`src/rtl/uart_pkg.sv`:
```
// uart_pkg: shared UART frame width, parity encodings, legal prescale values and FSM state enum
package uart_pkg;
  localparam int WIDTH = 8;
  localparam logic PAR_EVEN = 1'b0;
  localparam logic PAR_ODD = 1'b1;
  localparam logic [5:0] PRESCALE_8 = 6'd8;
  localparam logic [5:0] PRESCALE_16 = 6'd16;
  localparam logic [5:0] PRESCALE_32 = 6'd32;
  typedef enum logic [2:0] {IDLE, START, DATA, PARITY, STOP} uart_state_e;
endpackage

```
`src/rtl/uart_rx_deframer_if.sv`:
```
// uart_rx_deframer_if: serial line + frame config in, received word + status pulses out
interface uart_rx_deframer_if;
  import uart_pkg::*;
  logic rx_in;
  logic [5:0] prescale;
  logic par_en;
  logic parity_type;
  logic [WIDTH-1:0] p_data;
  logic data_valid;
  logic par_err;
  logic stp_err;
  modport master (output rx_in, prescale, par_en, parity_type, input p_data, data_valid, par_err, stp_err);
  modport slave (input rx_in, prescale, par_en, parity_type, output p_data, data_valid, par_err, stp_err);
endinterface

```
`src/rtl/uart_rx_sampler.sv`:
```
// uart_rx_sampler: captures rx_in at edge_cnt P/2-1, P/2, P/2+1 and returns the 2-of-3 majority as sampled_bit
module uart_rx_sampler (
  input  logic       clk,
  input  logic       rst,
  input  logic       rx_in,
  input  logic [5:0] edge_cnt,
  input  logic [5:0] prescale,
  output logic       sampled_bit
);
  logic [2:0] s_q, s_d;
  logic [5:0] mid;
  always_comb begin
    mid = prescale >> 1;
    s_d[0] = edge_cnt == mid - 6'd1 ? rx_in : s_q[0];
    s_d[1] = edge_cnt == mid ? rx_in : s_q[1];
    s_d[2] = edge_cnt == mid + 6'd1 ? rx_in : s_q[2];
  end
  always_ff @(posedge clk or negedge rst)
    if (!rst) s_q <= 3'b111;
    else s_q <= s_d;
  assign sampled_bit = (s_q[0] & s_q[1]) | (s_q[0] & s_q[2]) | (s_q[1] & s_q[2]);
endmodule

```
`src/rtl/uart_rx_deframer.sv`:
```
// uart_rx_deframer: UART receive FSM; ports clk, rst (async active-low), bus (slave: rx_in/config in, p_data/status out)
module uart_rx_deframer
  import uart_pkg::*;
(
  input logic clk,
  input logic rst,
  uart_rx_deframer_if.slave bus
);
  localparam logic [2:0] LAST_BIT = 3'(WIDTH - 1);
  uart_state_e state_q, state_d;
  logic [5:0] edge_cnt_q, edge_cnt_d, p_q, p_d;
  logic [2:0] bit_cnt_q, bit_cnt_d;
  logic par_en_q, par_en_d, par_type_q, par_type_d, par_fail_q, par_fail_d;
  logic [WIDTH-1:0] shift_q, shift_d, p_data_q, p_data_d;
  logic valid_q, valid_d, par_err_q, par_err_d, stp_err_q, stp_err_d;
  logic sampled_bit, bit_end;
  uart_rx_sampler u_sampler (
    .clk(clk),
    .rst(rst),
    .rx_in(bus.rx_in),
    .edge_cnt(edge_cnt_q),
    .prescale(p_q),
    .sampled_bit(sampled_bit)
  );
  assign bit_end = edge_cnt_q == p_q - 6'd1;
  always_comb begin
    state_d = state_q;
    edge_cnt_d = edge_cnt_q;
    p_d = p_q;
    bit_cnt_d = bit_cnt_q;
    par_en_d = par_en_q;
    par_type_d = par_type_q;
    par_fail_d = par_fail_q;
    shift_d = shift_q;
    p_data_d = p_data_q;
    valid_d = 1'b0;
    par_err_d = 1'b0;
    stp_err_d = 1'b0;
    if (state_q == IDLE) begin
      edge_cnt_d = 6'd0;
      if (!bus.rx_in) begin
        // detection cycle is edge_cnt 0 of the start bit, so the next cycle is edge 1
        state_d = START;
        edge_cnt_d = 6'd1;
        p_d = bus.prescale;
        par_en_d = bus.par_en;
        par_type_d = bus.parity_type;
        bit_cnt_d = 3'd0;
        par_fail_d = 1'b0;
      end
    end else begin
      edge_cnt_d = bit_end ? 6'd0 : edge_cnt_q + 6'd1;
      if (bit_end)
        case (state_q)
          START: state_d = sampled_bit ? IDLE : DATA;
          DATA: begin
            shift_d = {sampled_bit, shift_q[WIDTH-1:1]};
            bit_cnt_d = bit_cnt_q + 3'd1;
            if (bit_cnt_q == LAST_BIT) state_d = par_en_q ? PARITY : STOP;
          end
          PARITY: begin
            par_fail_d = sampled_bit != (par_type_q == PAR_ODD ? ~^shift_q : ^shift_q);
            state_d = STOP;
          end
          STOP: begin
            p_data_d = shift_q;
            stp_err_d = !sampled_bit;
            par_err_d = par_fail_q;
            valid_d = sampled_bit && !par_fail_q;
            state_d = IDLE;
          end
          default: state_d = IDLE;
        endcase
    end
  end
  always_ff @(posedge clk or negedge rst)
    if (!rst) begin
      state_q <= IDLE;
      edge_cnt_q <= 6'd0;
      p_q <= PRESCALE_8;
      bit_cnt_q <= 3'd0;
      par_en_q <= 1'b0;
      par_type_q <= PAR_EVEN;
      par_fail_q <= 1'b0;
      shift_q <= '0;
      p_data_q <= '0;
      valid_q <= 1'b0;
      par_err_q <= 1'b0;
      stp_err_q <= 1'b0;
    end else begin
      state_q <= state_d;
      edge_cnt_q <= edge_cnt_d;
      p_q <= p_d;
      bit_cnt_q <= bit_cnt_d;
      par_en_q <= par_en_d;
      par_type_q <= par_type_d;
      par_fail_q <= par_fail_d;
      shift_q <= shift_d;
      p_data_q <= p_data_d;
      valid_q <= valid_d;
      par_err_q <= par_err_d;
      stp_err_q <= stp_err_d;
    end
  assign bus.p_data = p_data_q;
  assign bus.data_valid = valid_q;
  assign bus.par_err = par_err_q;
  assign bus.stp_err = stp_err_q;
endmodule

```
`src/flat_wrapper.sv`:
```
// flat-port wrapper written by rule: the top's interface ports become plain ports
module uart_rx_deframer_flat import uart_pkg::*;
  (clk, rst, bus_rx_in, bus_prescale, bus_par_en, bus_parity_type, bus_p_data, bus_data_valid, bus_par_err, bus_stp_err);
  uart_rx_deframer_if bus_i ();
  input logic clk;
  input logic rst;
  input wire logic [$bits(bus_i.rx_in)-1:0] bus_rx_in;
  input wire logic [$bits(bus_i.prescale)-1:0] bus_prescale;
  input wire logic [$bits(bus_i.par_en)-1:0] bus_par_en;
  input wire logic [$bits(bus_i.parity_type)-1:0] bus_parity_type;
  output wire logic [$bits(bus_i.p_data)-1:0] bus_p_data;
  output wire logic [$bits(bus_i.data_valid)-1:0] bus_data_valid;
  output wire logic [$bits(bus_i.par_err)-1:0] bus_par_err;
  output wire logic [$bits(bus_i.stp_err)-1:0] bus_stp_err;
  assign bus_i.rx_in = bus_rx_in;
  assign bus_i.prescale = bus_prescale;
  assign bus_i.par_en = bus_par_en;
  assign bus_i.parity_type = bus_parity_type;
  assign bus_p_data = bus_i.p_data;
  assign bus_data_valid = bus_i.data_valid;
  assign bus_par_err = bus_i.par_err;
  assign bus_stp_err = bus_i.stp_err;
  uart_rx_deframer u_core (.clk(clk), .rst(rst), .bus(bus_i));
endmodule
```
`config.mk`:
```
export PLATFORM = ihp-sg13g2
export DESIGN_NAME = uart_rx_deframer_flat
export DESIGN_NICKNAME = d
export VERILOG_FILES = /design/src/rtl/uart_pkg.sv /design/src/rtl/uart_rx_deframer_if.sv /design/src/rtl/uart_rx_sampler.sv /design/src/rtl/uart_rx_deframer.sv /design/src/flat_wrapper.sv
export SDC_FILE = /design/constraint.sdc
export NUM_CORES = 1
export LEC_CHECK = 0
export BUFFER_PORTS_ARGS = -buffer_cell sg13g2_buf_4
export CORE_MARGIN = 24
export CORE_UTILIZATION = 40
export CTS_CLUSTER_DIAMETER = 150
export DETAILED_ROUTE_END_ITERATION = 10
export GPL_ROUTABILITY_DRIVEN = 0
export PLACE_DENSITY = 0.54
export SYNTH_ARGS = -nofsm -noshare
export SYNTH_HDL_FRONTEND = slang
export SYNTH_SLANG_ARGS = --single-unit
```
`constraint.sdc`:
```
create_clock -name clk -period 1.6 [get_ports clk]
set_input_delay 0.4 -clock clk [delete_from_list [all_inputs] [get_ports clk]]
set_output_delay 0.4 -clock clk [all_outputs]
set_load 0.05 [all_outputs]
```
After elaboration in Yosys (flattened, before gate mapping). Cells that the tools add are included.

Bits in registers: 43. Input bits: 11. Output and inout port bits: 11. Word-level logic and storage cells: 82.

Add/subtract/negate cells: 5. Equal/unequal tests: 12. Multiplexer cells: 28. Bitwise operators: 7. Reductions and logical operators: 15.

Operators with widths (count): 2-to-1 mux 3 bit (9); == test 6 bit (3); 2-to-1 mux 1 bit (15); AND reduction 3 bit (5); 2-to-1 mux 6 bit (2); one-hot mux 3 bit (3 select lines) (1); XNOR reduction 8 bit (1); XOR reduction 8 bit (1); adder 5 x 1 -> 6 bit (second input constant) (1); adder 6 x 1 -> 6 bit (second input constant) (1); == test 3 x 2 -> 1 bit (second input constant) (2); == test 3 bit (second input constant) (2); == test 6 x 5 -> 1 bit (1); nonzero test 2 bit (3); subtractor 5 x 1 -> 6 bit (second input constant) (1); subtractor 6 x 1 -> 6 bit (second input constant) (1); adder 3 x 1 -> 3 bit (second input constant) (1); bitwise AND 1 bit (3); == test 3 x 1 -> 1 bit (second input constant) (1); logical NOT 3 bit (1); inequality test 3 x 1 -> 1 bit (second input constant) (1); logical NOT 1 bit (2); 2-to-1 mux 2 bit (1); inequality test 2 bit (second input constant) (1); other kinds (5) (7).

Longest topological paths before layout. Gate-level depths: netlist of the first run.

Word-level depth: 7. Mapped depth: 9. Depth with buffers taken out: 6.

By module. Synthesis of the first run repeated with hierarchy kept, for this count alone.

Cells, all modules: 232. Area total of the unflattened synthesis: 4202.1 um^2.

By module, submodules not included: uart_rx_deframer (times used 1, cells each 176, area each 3461.8 um^2, sequential area each 1959.6 um^2); uart_rx_sampler (times used 1, cells each 56, area each 740.2 um^2, sequential area each 147.0 um^2).

Least setup slack after synthesis of the first run. No wires, ideal clock.

Path kind: register -> register. Start: register u_core.p_q[1]. End: register u_core.p_data_q[0] (netlist: u_core.bus.p_data[0]). Setup time: 0.123 ns. Arrival: 1.251 ns. Data required time: 1.477 ns. Path slack: 0.225 ns. Stages on the path, launching flop included: 10. Path buffers: 3. Period minus slack after synthesis: 1.375 ns. Cells stage by stage: dfrbpq_1 buf_4 nor3_1 xnor2_1 or3_1 a21o_1 buf_4 nor4_2 buf_8 mux2_1.

Word-level cells in the longest chain between the ends: 3.

RTL lines: start, declared (RTL line uart_rx_deframer.sv:11) `logic [5:0] edge_cnt_q, edge_cnt_d, p_q, p_d;`; start signal, assigned (RTL line uart_rx_deframer.sv:93) `p_q <= p_d;`; subtractor 6 x 1 -> 6 bit (RTL line uart_rx_deframer.sv:25) `assign bit_end = edge_cnt_q == p_q - 6'd1;`; == test 6 bit (RTL line uart_rx_deframer.sv:25); AND reduction 3 bit (no source line); end signal, assigned (RTL line uart_rx_deframer.sv:99) `p_data_q <= p_data_d;`; end, declared (RTL line uart_rx_deframer.sv:14) `logic [WIDTH-1:0] shift_q, shift_d, p_data_q, p_data_d;`.

No other way between the ends. A chain may end at the register's enable or synchronous reset.

Worst setup path after layout of the first run.
Start: register u_core.p_q[1]. End: register u_core.u_sampler.s_q[2].

Word-level cells in the longest chain between the ends: 2.

RTL lines: adder 5 x 1 -> 6 bit (RTL line uart_rx_sampler.sv:16) `s_d[2] = edge_cnt == mid + 6'd1 ? rx_in : s_q[2];`; == test 6 bit (RTL line uart_rx_sampler.sv:16); end signal, assigned (RTL line uart_rx_sampler.sv:19) `if (!rst) s_q <= 3'b111;`; end signal, assigned (RTL line uart_rx_sampler.sv:20) `else s_q <= s_d;`; end, declared (RTL line uart_rx_sampler.sv:10) `logic [2:0] s_q, s_d;`.

No other way between the ends.

==> flow_metrics.env, run 1 <==
export IMPL_status="finished, final reports clean"
export IMPL_cap_viol_max_count=0
export IMPL_finalNetCount=280
export IMPL_startpoint="u_core.p_q[1]$_DFFE_PN0P_"
export IMPL_hold_path_class="flop to flop"
export IMPL_fp_coreArea_um2=10100
export IMPL_die_x_um=151
export IMPL_rsz0062_at_grt="false"
export IMPL_irDropWorstVdd_v=0.00675
export IMPL_cts_root_buf="buf_4"
export IMPL_drc_errors=0
export IMPL_dpl_cell_count=258
export IMPL_ys_types=31
export IMPL_critPathCaptureType="flop"
export IMPL_antenna_found_initial=0
export IMPL_crit_arrival_ns=1.56
export IMPL_multi_input_area_um2=1980
export IMPL_cts_tree="built"
export IMPL_synth_top_area_cell="dfrbpq_1"
export IMPL_vias=1610
export IMPL_cts_resized_gates=0
export IMPL_globalRouteOverflowTotal=0
export IMPL_drv_fanout=0
export IMPL_worst_clock_skew_ns=0.00507
export IMPL_die_height_um=151
export IMPL_hpwl_mm=5.10
export IMPL_slew_viol_final=0
export IMPL_firstDrtPassIters=4
export IMPL_area_growth_pct=11.3
export IMPL_grt_pass1_vias=1764
export IMPL_numCtsBuffers=9
export IMPL_whs_ns=0.287
export IMPL_wl_mm=6.57
export IMPL_syn_inst=226
export IMPL_antenna_left=0
export IMPL_wl_metal3_mm=3.13
export IMPL_clockBufferDepth=2
export IMPL_metal4_length_um=10
export IMPL_fin_ws_ns=0.150
export IMPL_taps=0
export IMPL_fmax_mhz=690
export IMPL_diodes=0
export IMPL_grt_max_degree=9
export IMPL_yosys_register_bits=43
export IMPL_path_clk_slew_ns=0.04
export IMPL_wl_metal2_mm=3.43
export IMPL_clock_latency_ns=0.23
export IMPL_placementRows=26
export IMPL_min_from="u_core.u_sampler.s_q[1]$_DFFE_PN1P_"
export IMPL_fillCellCount=616
export IMPL_io_buffers=21
export IMPL_grt_pass1_wl_mm=10.9
export IMPL_critPathMaxFanout=7
export IMPL_cts_hold_buffers=0
export IMPL_cp_start_kind="flop"
export IMPL_clock_sinks=43
export IMPL_min_period_over_period_pct=90.6
export IMPL_setup_viol=0
export IMPL_hold_violations=0
export IMPL_wire_per_inst_um=24.2
export IMPL_regArea_um2=2110
export IMPL_finalSetupTns_ns=0
export IMPL_r2r_start="u_core.p_q[1]$_DFFE_PN0P_"
export IMPL_yosys_warnings=1
export IMPL_avgSynthCellArea_um2=18.8
export IMPL_yosysSeqAreaShare_pct=49.5
export IMPL_ys_flop_type="dfrbpq_1"
export IMPL_grt_usage_pct=4.39
export IMPL_fin_cells=272
export IMPL_die_area_um2=22800
export IMPL_drt_iter0_drc=67
export IMPL_synthTopCellsByArea="dfrbpq_1 49%, mux2_1 12%, xnor2_1 5.8%, nor2b_1 4.0%, nor2_1 3.1%"
export IMPL_worstSetupPathType="flop to flop"
export IMPL_post_place_ws_ns=0.114
export IMPL_initial_utilization_pct=42.2
export IMPL_cp_required_ns=1.71
export IMPL_fin_crit_ns=1.45
export IMPL_p_leak_nw=355
export IMPL_slew_headroom_pct=87.4
export IMPL_postCtsSetupBuffers=0
export IMPL_syn_area_um2=4260
export IMPL_synth_nets=237
export IMPL_io_pins=22
export IMPL_viasPerCell=5.92
export IMPL_drive_gt1_share_pct=15.4
export IMPL_htreeDepth=3
export IMPL_power_density_nw_per_um2=780
export IMPL_synth_top_area_share_pct=49.5
export IMPL_tightestPinTransition_ns=0.316
registers in the layout (all words and copies together) (netlist names):
name	count
u_core.bus.par_err	1
u_core.bus.p_data	8
u_core.par_fail_q	1
u_core.u_sampler.s_q	3
u_core.state_q	3
u_core.bit_cnt_q	3
u_core.par_type_q	1
u_core.par_en_q	1
u_core.bus.stp_err	1
u_core.shift_q	8
u_core.edge_cnt_q	6
u_core.bus.data_valid	1
u_core.p_q	6
cell usage after synthesis (2+ instances only):
cell type / number
nand3b_1: 2
or2_1: 2
nand2_1: 9
nand3_1: 7
xnor2_1: 17
mux2_1: 29
a21oi_1: 6
buf_4: 2
xor2_1: 9
inv_1: 6
or4_1: 2
a221oi_1: 3
nor3_1: 5
nand2b_1: 5
buf_8: 4
a21o_1: 4
nor2_1: 18
and2_1: 7
nor2b_1: 19
o21ai_1: 14
or3_1: 2
dfrbpq_1: 43
a22oi_1: 3
per-stage QoR:
| stage | power [W] | utilization (%) | instance area, um^2 |
|---|---|---|---|
| floorplan | 0.00306 | - | 4260 |
| global placement | 0.00325 | 45.2 | 4570 |
| detailed placement | 0.00325 | 45.2 | 4570 |
| CTS | 0.00371 | 46.8 | 4720 |
| global route | 0.00396 | 46.9 | 4740 |
| finish | 0.00370 | 46.9 | 4740 |
cells by family after synthesis:
| logic type | count (synthesis) | share of synthesized area [%] |
|---|---|---|
| XOR/XNOR | 26 | 8.87 |
| buffers and inverters | 14 | 4.05 |
| multiplexers | 29 | 12.4 |
| AND/OR/NAND/NOR | 83 | 17.6 |
| AO/OA/AOI/OAI | 31 | 7.58 |
| flip-flops | 43 | 49.5 |
report_power, final:
part,switching [W],total [W],internal [W]
clock,0.000244,0.000460,0.000216
sequential,0.000216,0.00205,0.00184
combinational,0.000563,0.00118,0.000621
worst max-delay path: stages (launching register included):
cell	delay (ns)
dfrbpq_1	0.27
buf_1	0.20
nor2b_1	0.16
nand3_1	0.16
nor3_1	0.14
a221oi_1	0.07
a221oi_1	0.14
mux2_1	0.19
layout make-up:
cell class	instances	area share, %
sequential	43	44.5
multi-input combinational	169	41.9
timing repair buffer	40	9.58
clock buffer	9	2.76
inverter	6	0.690
clock inverter	5	0.575
cells in the final DEF, fill, tap and decap left out, types with 4 or more instances in the layout:
cell	Yosys	layout
a21o_1	4	4
a21oi_1	6	6
and2_1	7	7
buf_1	1	13
buf_2	1	6
buf_4	2	30
dfrbpq_1	43	43
inv_1	6	11
mux2_1	29	29
nand2_1	9	8
nand2b_1	5	5
nand3_1	7	7
nor2_1	18	17
nor2b_1	19	19
nor3_1	5	5
o21ai_1	14	14
xnor2_1	17	17
xor2_1	9	9
metal layers:
layer | share of wire, % | vias to the layer above | global-route usage (%)
Metal1 | - | 896 | -
Metal2 | 52 | 708 | 10.4
Metal3 | 48 | 6 | 7.43
Metal4 | 0.15 | 0 | 0
Metal5 | 0 | - | 0
path summary, 6_finish.rpt:
| path | endpoint | slack [ns] | cells after the start |
|---|---|---|---|
| max in group asynchronous | u_core.bus.stp_err$_DFF_PN0_ | 0.78 | 3 |
| min | u_core.u_sampler.s_q[1]$_DFFE_PN1P_ | 0.29 | 2 |
| max | u_core.u_sampler.s_q[2]$_DFFE_PN1P_ | 0.15 | 7 |
| max reg2reg | u_core.u_sampler.s_q[2]$_DFFE_PN1P_ | 0.15 | 7 |
| min reg2reg | u_core.u_sampler.s_q[1]$_DFFE_PN1P_ | 0.29 | 2 |
| min in group asynchronous | u_core.bit_cnt_q[2]$_DFFE_PN0P_ | 0.37 | 1 |
Power figures use the tool's default switching activity.
==> inputs of run 2 (changes only) <==
--- a/config.mk
+++ b/config.mk
@@ -5,13 +5,13 @@
 export SDC_FILE = /design/constraint.sdc
 export NUM_CORES = 1
 export LEC_CHECK = 0
+export ABC_AREA = 1
 export BUFFER_PORTS_ARGS = -buffer_cell sg13g2_buf_4
 export CORE_MARGIN = 24
 export CORE_UTILIZATION = 40
 export CTS_CLUSTER_DIAMETER = 150
 export DETAILED_ROUTE_END_ITERATION = 10
 export GPL_ROUTABILITY_DRIVEN = 0
-export PLACE_DENSITY = 0.54
 export SYNTH_ARGS = -nofsm -noshare
 export SYNTH_HDL_FRONTEND = slang
 export SYNTH_SLANG_ARGS = --single-unit
==> flow_metrics.env, run 2 <==
export IMPL_status="finished, final reports clean"
export IMPL_ys_types=26
export IMPL_ff2ff_setup_slack_ns=0.15
export IMPL_cp_start_kind="flop"
export IMPL_startpoint="u_core.p_q[1]$_DFFE_PN0P_"
export IMPL_grt_pass1_vias=1902
export IMPL_area_growth_pct=10.7
export IMPL_power_frac_comb_pct=29.3
export IMPL_viasPerCell=5.66
export IMPL_min_period_over_period_pct=90.8
export IMPL_wire_per_inst_um=21.7
export IMPL_initial_utilization_pct=42.3
export IMPL_worst_clock_skew_ns=0.00982
export IMPL_crit_path_end="u_core.shift_q[4]$_DFFE_PN0P_"
export IMPL_numCtsBuffers=9
export IMPL_p_int_w=0.00242
export IMPL_globalRouteOverflowTotal=0
export IMPL_antenna_found_initial=0
export IMPL_slowest_delay_ns=0.26
export IMPL_switching_share_pct=28.9
export IMPL_layout_commonest_cell="nand2_1"
export IMPL_synth_nets=286
export IMPL_io_buffers=21
export IMPL_taps=0
export IMPL_antenna_left=0
export IMPL_vias=1827
export IMPL_placementRows=26
export IMPL_drc_errors=0
export IMPL_cp_required_ns=1.71
export IMPL_wl_metal3_mm=3.36
export IMPL_slew_headroom_pct=87.7
export IMPL_setup_viol=0
export IMPL_synthTopCellsByCount="44 x nand2_1, 43 x dfrbpq_1, 30 x inv_1, 29 x nor2_1, 23 x nand3_1"
export IMPL_rr_worst_depth=9
export IMPL_die_height_um=152
export IMPL_crit_arrival_ns=1.56
export IMPL_fin_crit_ns=1.45
export IMPL_whs_ns=0.288
export IMPL_clock_sinks=43
export IMPL_crit_family="simple AND/OR/NAND/NOR gates"
export IMPL_power_density_nw_per_um2=717
export IMPL_wl_mm=7.00
export IMPL_cts_tree="built"
export IMPL_slew_viol_final=0
export IMPL_fillCellCount=608
export IMPL_diodes=0
export IMPL_ys_flop_type="dfrbpq_1"
export IMPL_die_x_um=152
export IMPL_path_buf_inv=1
export IMPL_crit_path_top_delay_cell="dfrbpq_1"
export IMPL_die_area_um2=23000
export IMPL_clkPwrFrac_pct=13.8
export IMPL_yosys_register_bits=43
export IMPL_path_depth=9
export IMPL_critPathCaptureType="flop"
export IMPL_fmax_mhz=688
export IMPL_htreeDepth=3
export IMPL_r2r_start="u_core.p_q[1]$_DFFE_PN0P_"
export IMPL_path_cells="nor2_2, nand3_1, nor2_1, nor3_1, nor2_2, nand3_1, buf_1, nor2_1, a21oi_1"
export IMPL_io_pins=22
export IMPL_cts_root_buf="buf_4"
export IMPL_grt_pass1_wl_mm=11.3
export IMPL_hold_path_class="flop to flop"
export IMPL_hold_violations=0
export IMPL_cap_viol_max_count=0
export IMPL_fp_coreArea_um2=10100
export IMPL_synth_top_area_cell="dfrbpq_1"
export IMPL_syn_area_um2=4290
export IMPL_firstDrtPassIters=4
export IMPL_place_area_um2=4570
export IMPL_p_leak_nw=360
export IMPL_tightestPinTransition_ns=0.309
export IMPL_finalNetCount=331
export IMPL_synthMostInstantiatedCell="nand2_1"
export IMPL_grt_max_degree=9
export IMPL_syn_inst=275
export IMPL_path_clk_slew_ns=0.05
export IMPL_clock_latency_ns=0.24
export IMPL_drv_fanout=0
export IMPL_fin_area_um2=4750
export IMPL_final_cell_mix="44 x nand2_1, 43 x dfrbpq_1, 35 x inv_1, 32 x buf_4, 29 x nor2_1"
export IMPL_yosys_warnings=1
export IMPL_seqPwrFrac_pct=56.9
export IMPL_irDropWorstVdd_v=0.00761
export IMPL_worstSetupPathType="flop to flop"
export IMPL_drive_gt1_share_pct=18.9
export IMPL_avgSynthCellArea_um2=15.6
export IMPL_synthTopCellsByArea="dfrbpq_1 49%, nand2_1 7.4%, nor2_1 4.9%, nand3_1 4.9%, xnor2_1 4.7%"
export IMPL_drt_iter0_drc=144
export IMPL_yosysSeqAreaShare_pct=49.1
export IMPL_hpwl_mm=5.40
export IMPL_metal4_length_um=37
export IMPL_switching_power_w=0.000986
export IMPL_final_util_pct=46.9
export IMPL_synth_top_area_share_pct=49.1
export IMPL_grt_usage_pct=4.34
export IMPL_worstReg2RegEnd="u_core.shift_q[4]$_DFFE_PN0P_"
export IMPL_wl_metal2_mm=3.61
export IMPL_critPathMaxFanout=8
export IMPL_total_power_w=0.00341
export IMPL_clockBufferDepth=2
-- run 2: power by group through the flow --
| stage | Sequential (W) | Clock, W | Combinational, W |
|---|---|---|---|
| after floorplan | 0.00190 | 0 | 0.000883 |
| after global placement | 0.00195 | 0 | 0.000976 |
| after detailed placement | 0.00196 | 0 | 0.000989 |
| after CTS | 0.00194 | 0.000484 | 0.000995 |
| after global routing | 0.00196 | 0.000532 | 0.00112 |
| final | 0.00194 | 0.000471 | 0.000999 |
-- run 2: logic make-up (layout without fill, tap and decap cells) --
family | Yosys count | in the layout | share of synthesized area, %
and+or+nand+nor | 139 | 139 | 27.9
DFF | 43 | 43 | 49.1
buffers and inverters | 37 | 85 | 7.78
AOI/OAI and AO/OA | 32 | 32 | 6.85
xor gates and xnor gates | 21 | 21 | 7.10
muxes | 3 | 3 | 1.31
-- run 2: per-layer routing --
| metal | track usage [%] | vias to the layer above | share of wire, % |
|---|---|---|---|
| Metal4 | 0 | 0 | 0.53 |
| Metal1 | - | 1018 | - |
| Metal3 | 7.31 | 12 | 48 |
| Metal5 | 0 | - | 0 |
| Metal2 | 10.4 | 797 | 52 |
-- run 2: how the worst min path moves through the flow --
stage | endpoint | depth (start not counted) | slack [ns] | startpoint
3_5_place_dp | u_core.bus.data_valid$_DFF_PN0_ | 1 | 0.28 | u_core.par_fail_q$_DFFE_PN0P_
5_1_grt | u_core.p_q[3]$_DFFE_PN1P_ | 2 | 0.29 | bus_prescale[3]
2_1_floorplan | u_core.bus.data_valid$_DFF_PN0_ | 1 | 0.26 | u_core.par_fail_q$_DFFE_PN0P_
6_report | u_core.bus.data_valid$_DFF_PN0_ | 1 | 0.29 | u_core.par_fail_q$_DFFE_PN0P_
3_3_place_gp | u_core.bus.data_valid$_DFF_PN0_ | 1 | 0.27 | u_core.par_fail_q$_DFFE_PN0P_
4_1_cts | u_core.bus.data_valid$_DFF_PN0_ | 1 | 0.29 | u_core.par_fail_q$_DFFE_PN0P_
-- run 2: timing repair --
item                       CTS  global route
setup buffers                0             3
hold buffers                 0             0
resized for setup            0             0
setup endpoints to repair    0            10
-- run 2: worst reg2reg max path: stages (launching register included) --
cell and delay, ns:
dfrbpq_1 0.26, nor2_2 0.15, nand3_1 0.16, nor2_1 0.11
nor3_1 0.06, nor2_2 0.09, nand3_1 0.18, buf_1 0.18
nor2_1 0.09, a21oi_1 0.04
-- run 2: layout make-up --
| class | instances | area [um^2] | area share [%] |
|---|---|---|---|
| inverters | 31 | 174 | 3.67 |
| repair buffers | 40 | 461 | 9.70 |
| multi-input cells | 195 | 1850 | 39.0 |
| clock inverters | 5 | 27.2 | 0.573 |
| flip-flops and latches | 43 | 2110 | 44.3 |
| clock buffers | 9 | 131 | 2.75 |
-- run 2: metrics by stage --
step,instances,TNS [ns],setup WS [ns]
after floorplan,275,0,0.371
after global placement,306,0,0.211
after detailed placement,306,0,0.168
after CTS,320,0,0.133
after global routing,323,-0.0133,-0.00783
final,323,0,0.147
==> inputs of run 3 (changes only) <==
--- a/config.mk
+++ b/config.mk
@@ -12,6 +12,7 @@
 export CTS_CLUSTER_DIAMETER = 150
 export DETAILED_ROUTE_END_ITERATION = 10
 export GPL_ROUTABILITY_DRIVEN = 0
+export GPL_TIMING_DRIVEN = 0
 export SYNTH_ARGS = -nofsm -noshare
 export SYNTH_HDL_FRONTEND = slang
 export SYNTH_SLANG_ARGS = --single-unit
==> flow_metrics.env, run 3 (synthesis results as in run 2) <==
export IMPL_cts_root_buf="buf_4"
export IMPL_cts_tree="built"
export IMPL_power_density_nw_per_um2=711
export IMPL_fp_coreArea_um2=10100
export IMPL_diodes=0
export IMPL_viasPerCell=5.59
export IMPL_rsz0062_at_grt="false"
export IMPL_grt_busiest_layer="Metal2"
export IMPL_layout_commonest_cell="nand2_1"
export IMPL_grt_pass1_vias=1931
export IMPL_switching_share_pct=28.0
export IMPL_grt_use_metal3_pct=7.42
export IMPL_switching_power_w=0.000985
export IMPL_min_from="u_core.par_fail_q$_DFFE_PN0P_"
export IMPL_irDropWorstVdd_v=0.00732
export IMPL_die_area_um2=23000
export IMPL_hold_end="u_core.bus.data_valid$_DFF_PN0_"
export IMPL_io_pins=22
export IMPL_whs_ns=0.286
export IMPL_fin_ws_ns=0.129
export IMPL_post_place_ws_ns=-0.133
export IMPL_startpoint="u_core.p_q[2]$_DFFE_PN0P_"
export IMPL_hold_violations=0
export IMPL_vias=1846
export IMPL_clock_latency_ns=0.23
export IMPL_io_buffers=21
export IMPL_path_cells="buf_16, nor2_2, nand3_1, nor2_2, nor2_1, nor2_1, nor2_2, nand3_1, buf_4, buf_4, buf_8, buf_4, nand2_1, o21ai_1"
export IMPL_hold_path_class="flop to flop"
export IMPL_grt_max_degree=9
export IMPL_htreeDepth=3
export IMPL_final_cell_mix="43 x nand2_1, 41 x dfrbpq_1, 35 x inv_1, 35 x buf_4, 28 x nor2_1"
export IMPL_die_x_um=152
export IMPL_fin_area_um2=4950
export IMPL_p_leak_nw=349
export IMPL_path_clk_slew_ns=0.04
export IMPL_fin_crit_ns=1.47
export IMPL_seqPwrFrac_pct=54.7
export IMPL_slowest_delay_ns=0.20
export IMPL_drt_iter0_drc=118
export IMPL_wire_per_inst_um=21.0
export IMPL_die_height_um=152
export IMPL_crit_arrival_ns=1.57
export IMPL_globalRouteOverflowTotal=0
export IMPL_cap_viol_max_count=0
export IMPL_holdPathStages=1
export IMPL_crit_path_top_delay_cell="dfrbpq_2"
export IMPL_fmax_mhz=680
export IMPL_worstSetupPathType="flop to flop"
export IMPL_drive_gt1_share_pct=21.8
export IMPL_multi_input_area_um2=1870
export IMPL_worstReg2RegEnd="u_core.shift_q[5]$_DFFE_PN0P_"
export IMPL_drv_fanout=0
export IMPL_dpl_cell_count=311
export IMPL_area_growth_pct=15.3
export IMPL_wl_mm=6.92
export IMPL_power_frac_comb_pct=32.3
export IMPL_antenna_found_initial=0
export IMPL_status="finished, final reports clean"
export IMPL_clock_sinks=43
export IMPL_taps=0
export IMPL_cp_required_ns=1.70
export IMPL_slew_headroom_pct=88.1
export IMPL_fillCellCount=616
export IMPL_cp_start_kind="flop"
export IMPL_rr_worst_depth=14
export IMPL_grt_usage_pct=4.34
export IMPL_place_area_um2=4710
export IMPL_placementRows=26
export IMPL_critPathMaxFanout=8
export IMPL_finalSetupTns_ns=0
export IMPL_min_period_over_period_pct=92.0
export IMPL_critPathCaptureType="flop"
export IMPL_tightestPinTransition_ns=0.298
export IMPL_numCtsBuffers=9
export IMPL_initial_utilization_pct=42.3
export IMPL_setup_viol=0
export IMPL_firstDrtPassIters=4
export IMPL_drc_errors=0
export IMPL_antenna_left=0
export IMPL_grtUsagemetal2_pct=10.2
export IMPL_p_int_w=0.00253
export IMPL_use_metal4_pct=0
export IMPL_hpwl_mm=5.45
export IMPL_worst_clock_skew_ns=0.00311
export IMPL_clockBufferDepth=2
export IMPL_ff2ff_setup_slack_ns=0.13
export IMPL_finalNetCount=338
export IMPL_slew_viol_final=0
export IMPL_grt_pass1_wl_mm=11.5
export IMPL_regArea_um2=2110
export IMPL_r2r_start="u_core.p_q[2]$_DFFE_PN0P_"
export IMPL_fin_cells=330
export IMPL_clkPwrFrac_pct=13.1
## run 3: cell types whose count changed in the layout (fill, tap and decap cells not counted), moves of 2 or more
cell,before,now
dfrbpq_1,43,41
buf_16,0,2
buf_4,32,35
dfrbpq_2,0,2
buf_8,0,2
## run 3: layout make-up
class,instances,share of cell area (%)
plain buffers,6,3.23
clock buffers,9,2.64
clock inverters,5,0.550
inverters,31,3.52
multi-input cells,195,37.7
flip-flops and latches,43,42.6
repair buffers,41,9.71
## run 3: metal layers
metal | share of wire, % | wire [um]
Metal2 | 52 | 3600
Metal5 | 0.072 | 5
Metal4 | 1.1 | 77
Metal3 | 47 | 3240
## run 3: through the flow
stage / total power [W] / util [%]
after floorplan: 0.00279 / -
after global placement: 0.00299 / 45.3
after detailed placement: 0.00303 / 46.4
after CTS: 0.00349 / 48.1
after global routing: 0.00374 / 48.8
final: 0.00352 / 48.8
## run 3: what timing repair did
action                     4_1_cts  5_1_grt
setup endpoints to repair       15       27
hold buffers                     0        0
gates resized for setup          4       10
setup buffers                    1        4
pin swaps                        2        6
## run 3: worst max-delay path by stage
stage,cells past startpoint,slack (ns),end
after global placement,5,0.19,u_core.p_q[5]$_DFFE_PN0P_
after CTS,13,0.001,u_core.bus.data_valid$_DFF_PN0_
after global routing,13,0.004,u_core.bus.data_valid$_DFF_PN0_
final,14,0.13,u_core.shift_q[5]$_DFFE_PN0P_
after detailed placement,13,-0.13,u_core.bus.data_valid$_DFF_PN0_
after floorplan,13,0.37,u_core.bus.p_data[0]$_DFFE_PN0P_
## run 3: power by group through the flow
stage	clock [W]	combinational (W)	sequential, W
2_1_floorplan	0	0.000883	0.00190
3_3_place_gp	0	0.00105	0.00193
3_5_place_dp	0	0.00109	0.00194
4_1_cts	0.000471	0.00110	0.00192
5_1_grt	0.000519	0.00127	0.00195
6_report	0.000460	0.00114	0.00192
## run 3: critical path, delay by kind of cell, from the launching register on
family / cells / cell delay, ns
compound gates: 1 / 0.04
buf+inv: 5 / 0.47
flops: 1 / 0.20
simple gates: 8 / 0.64
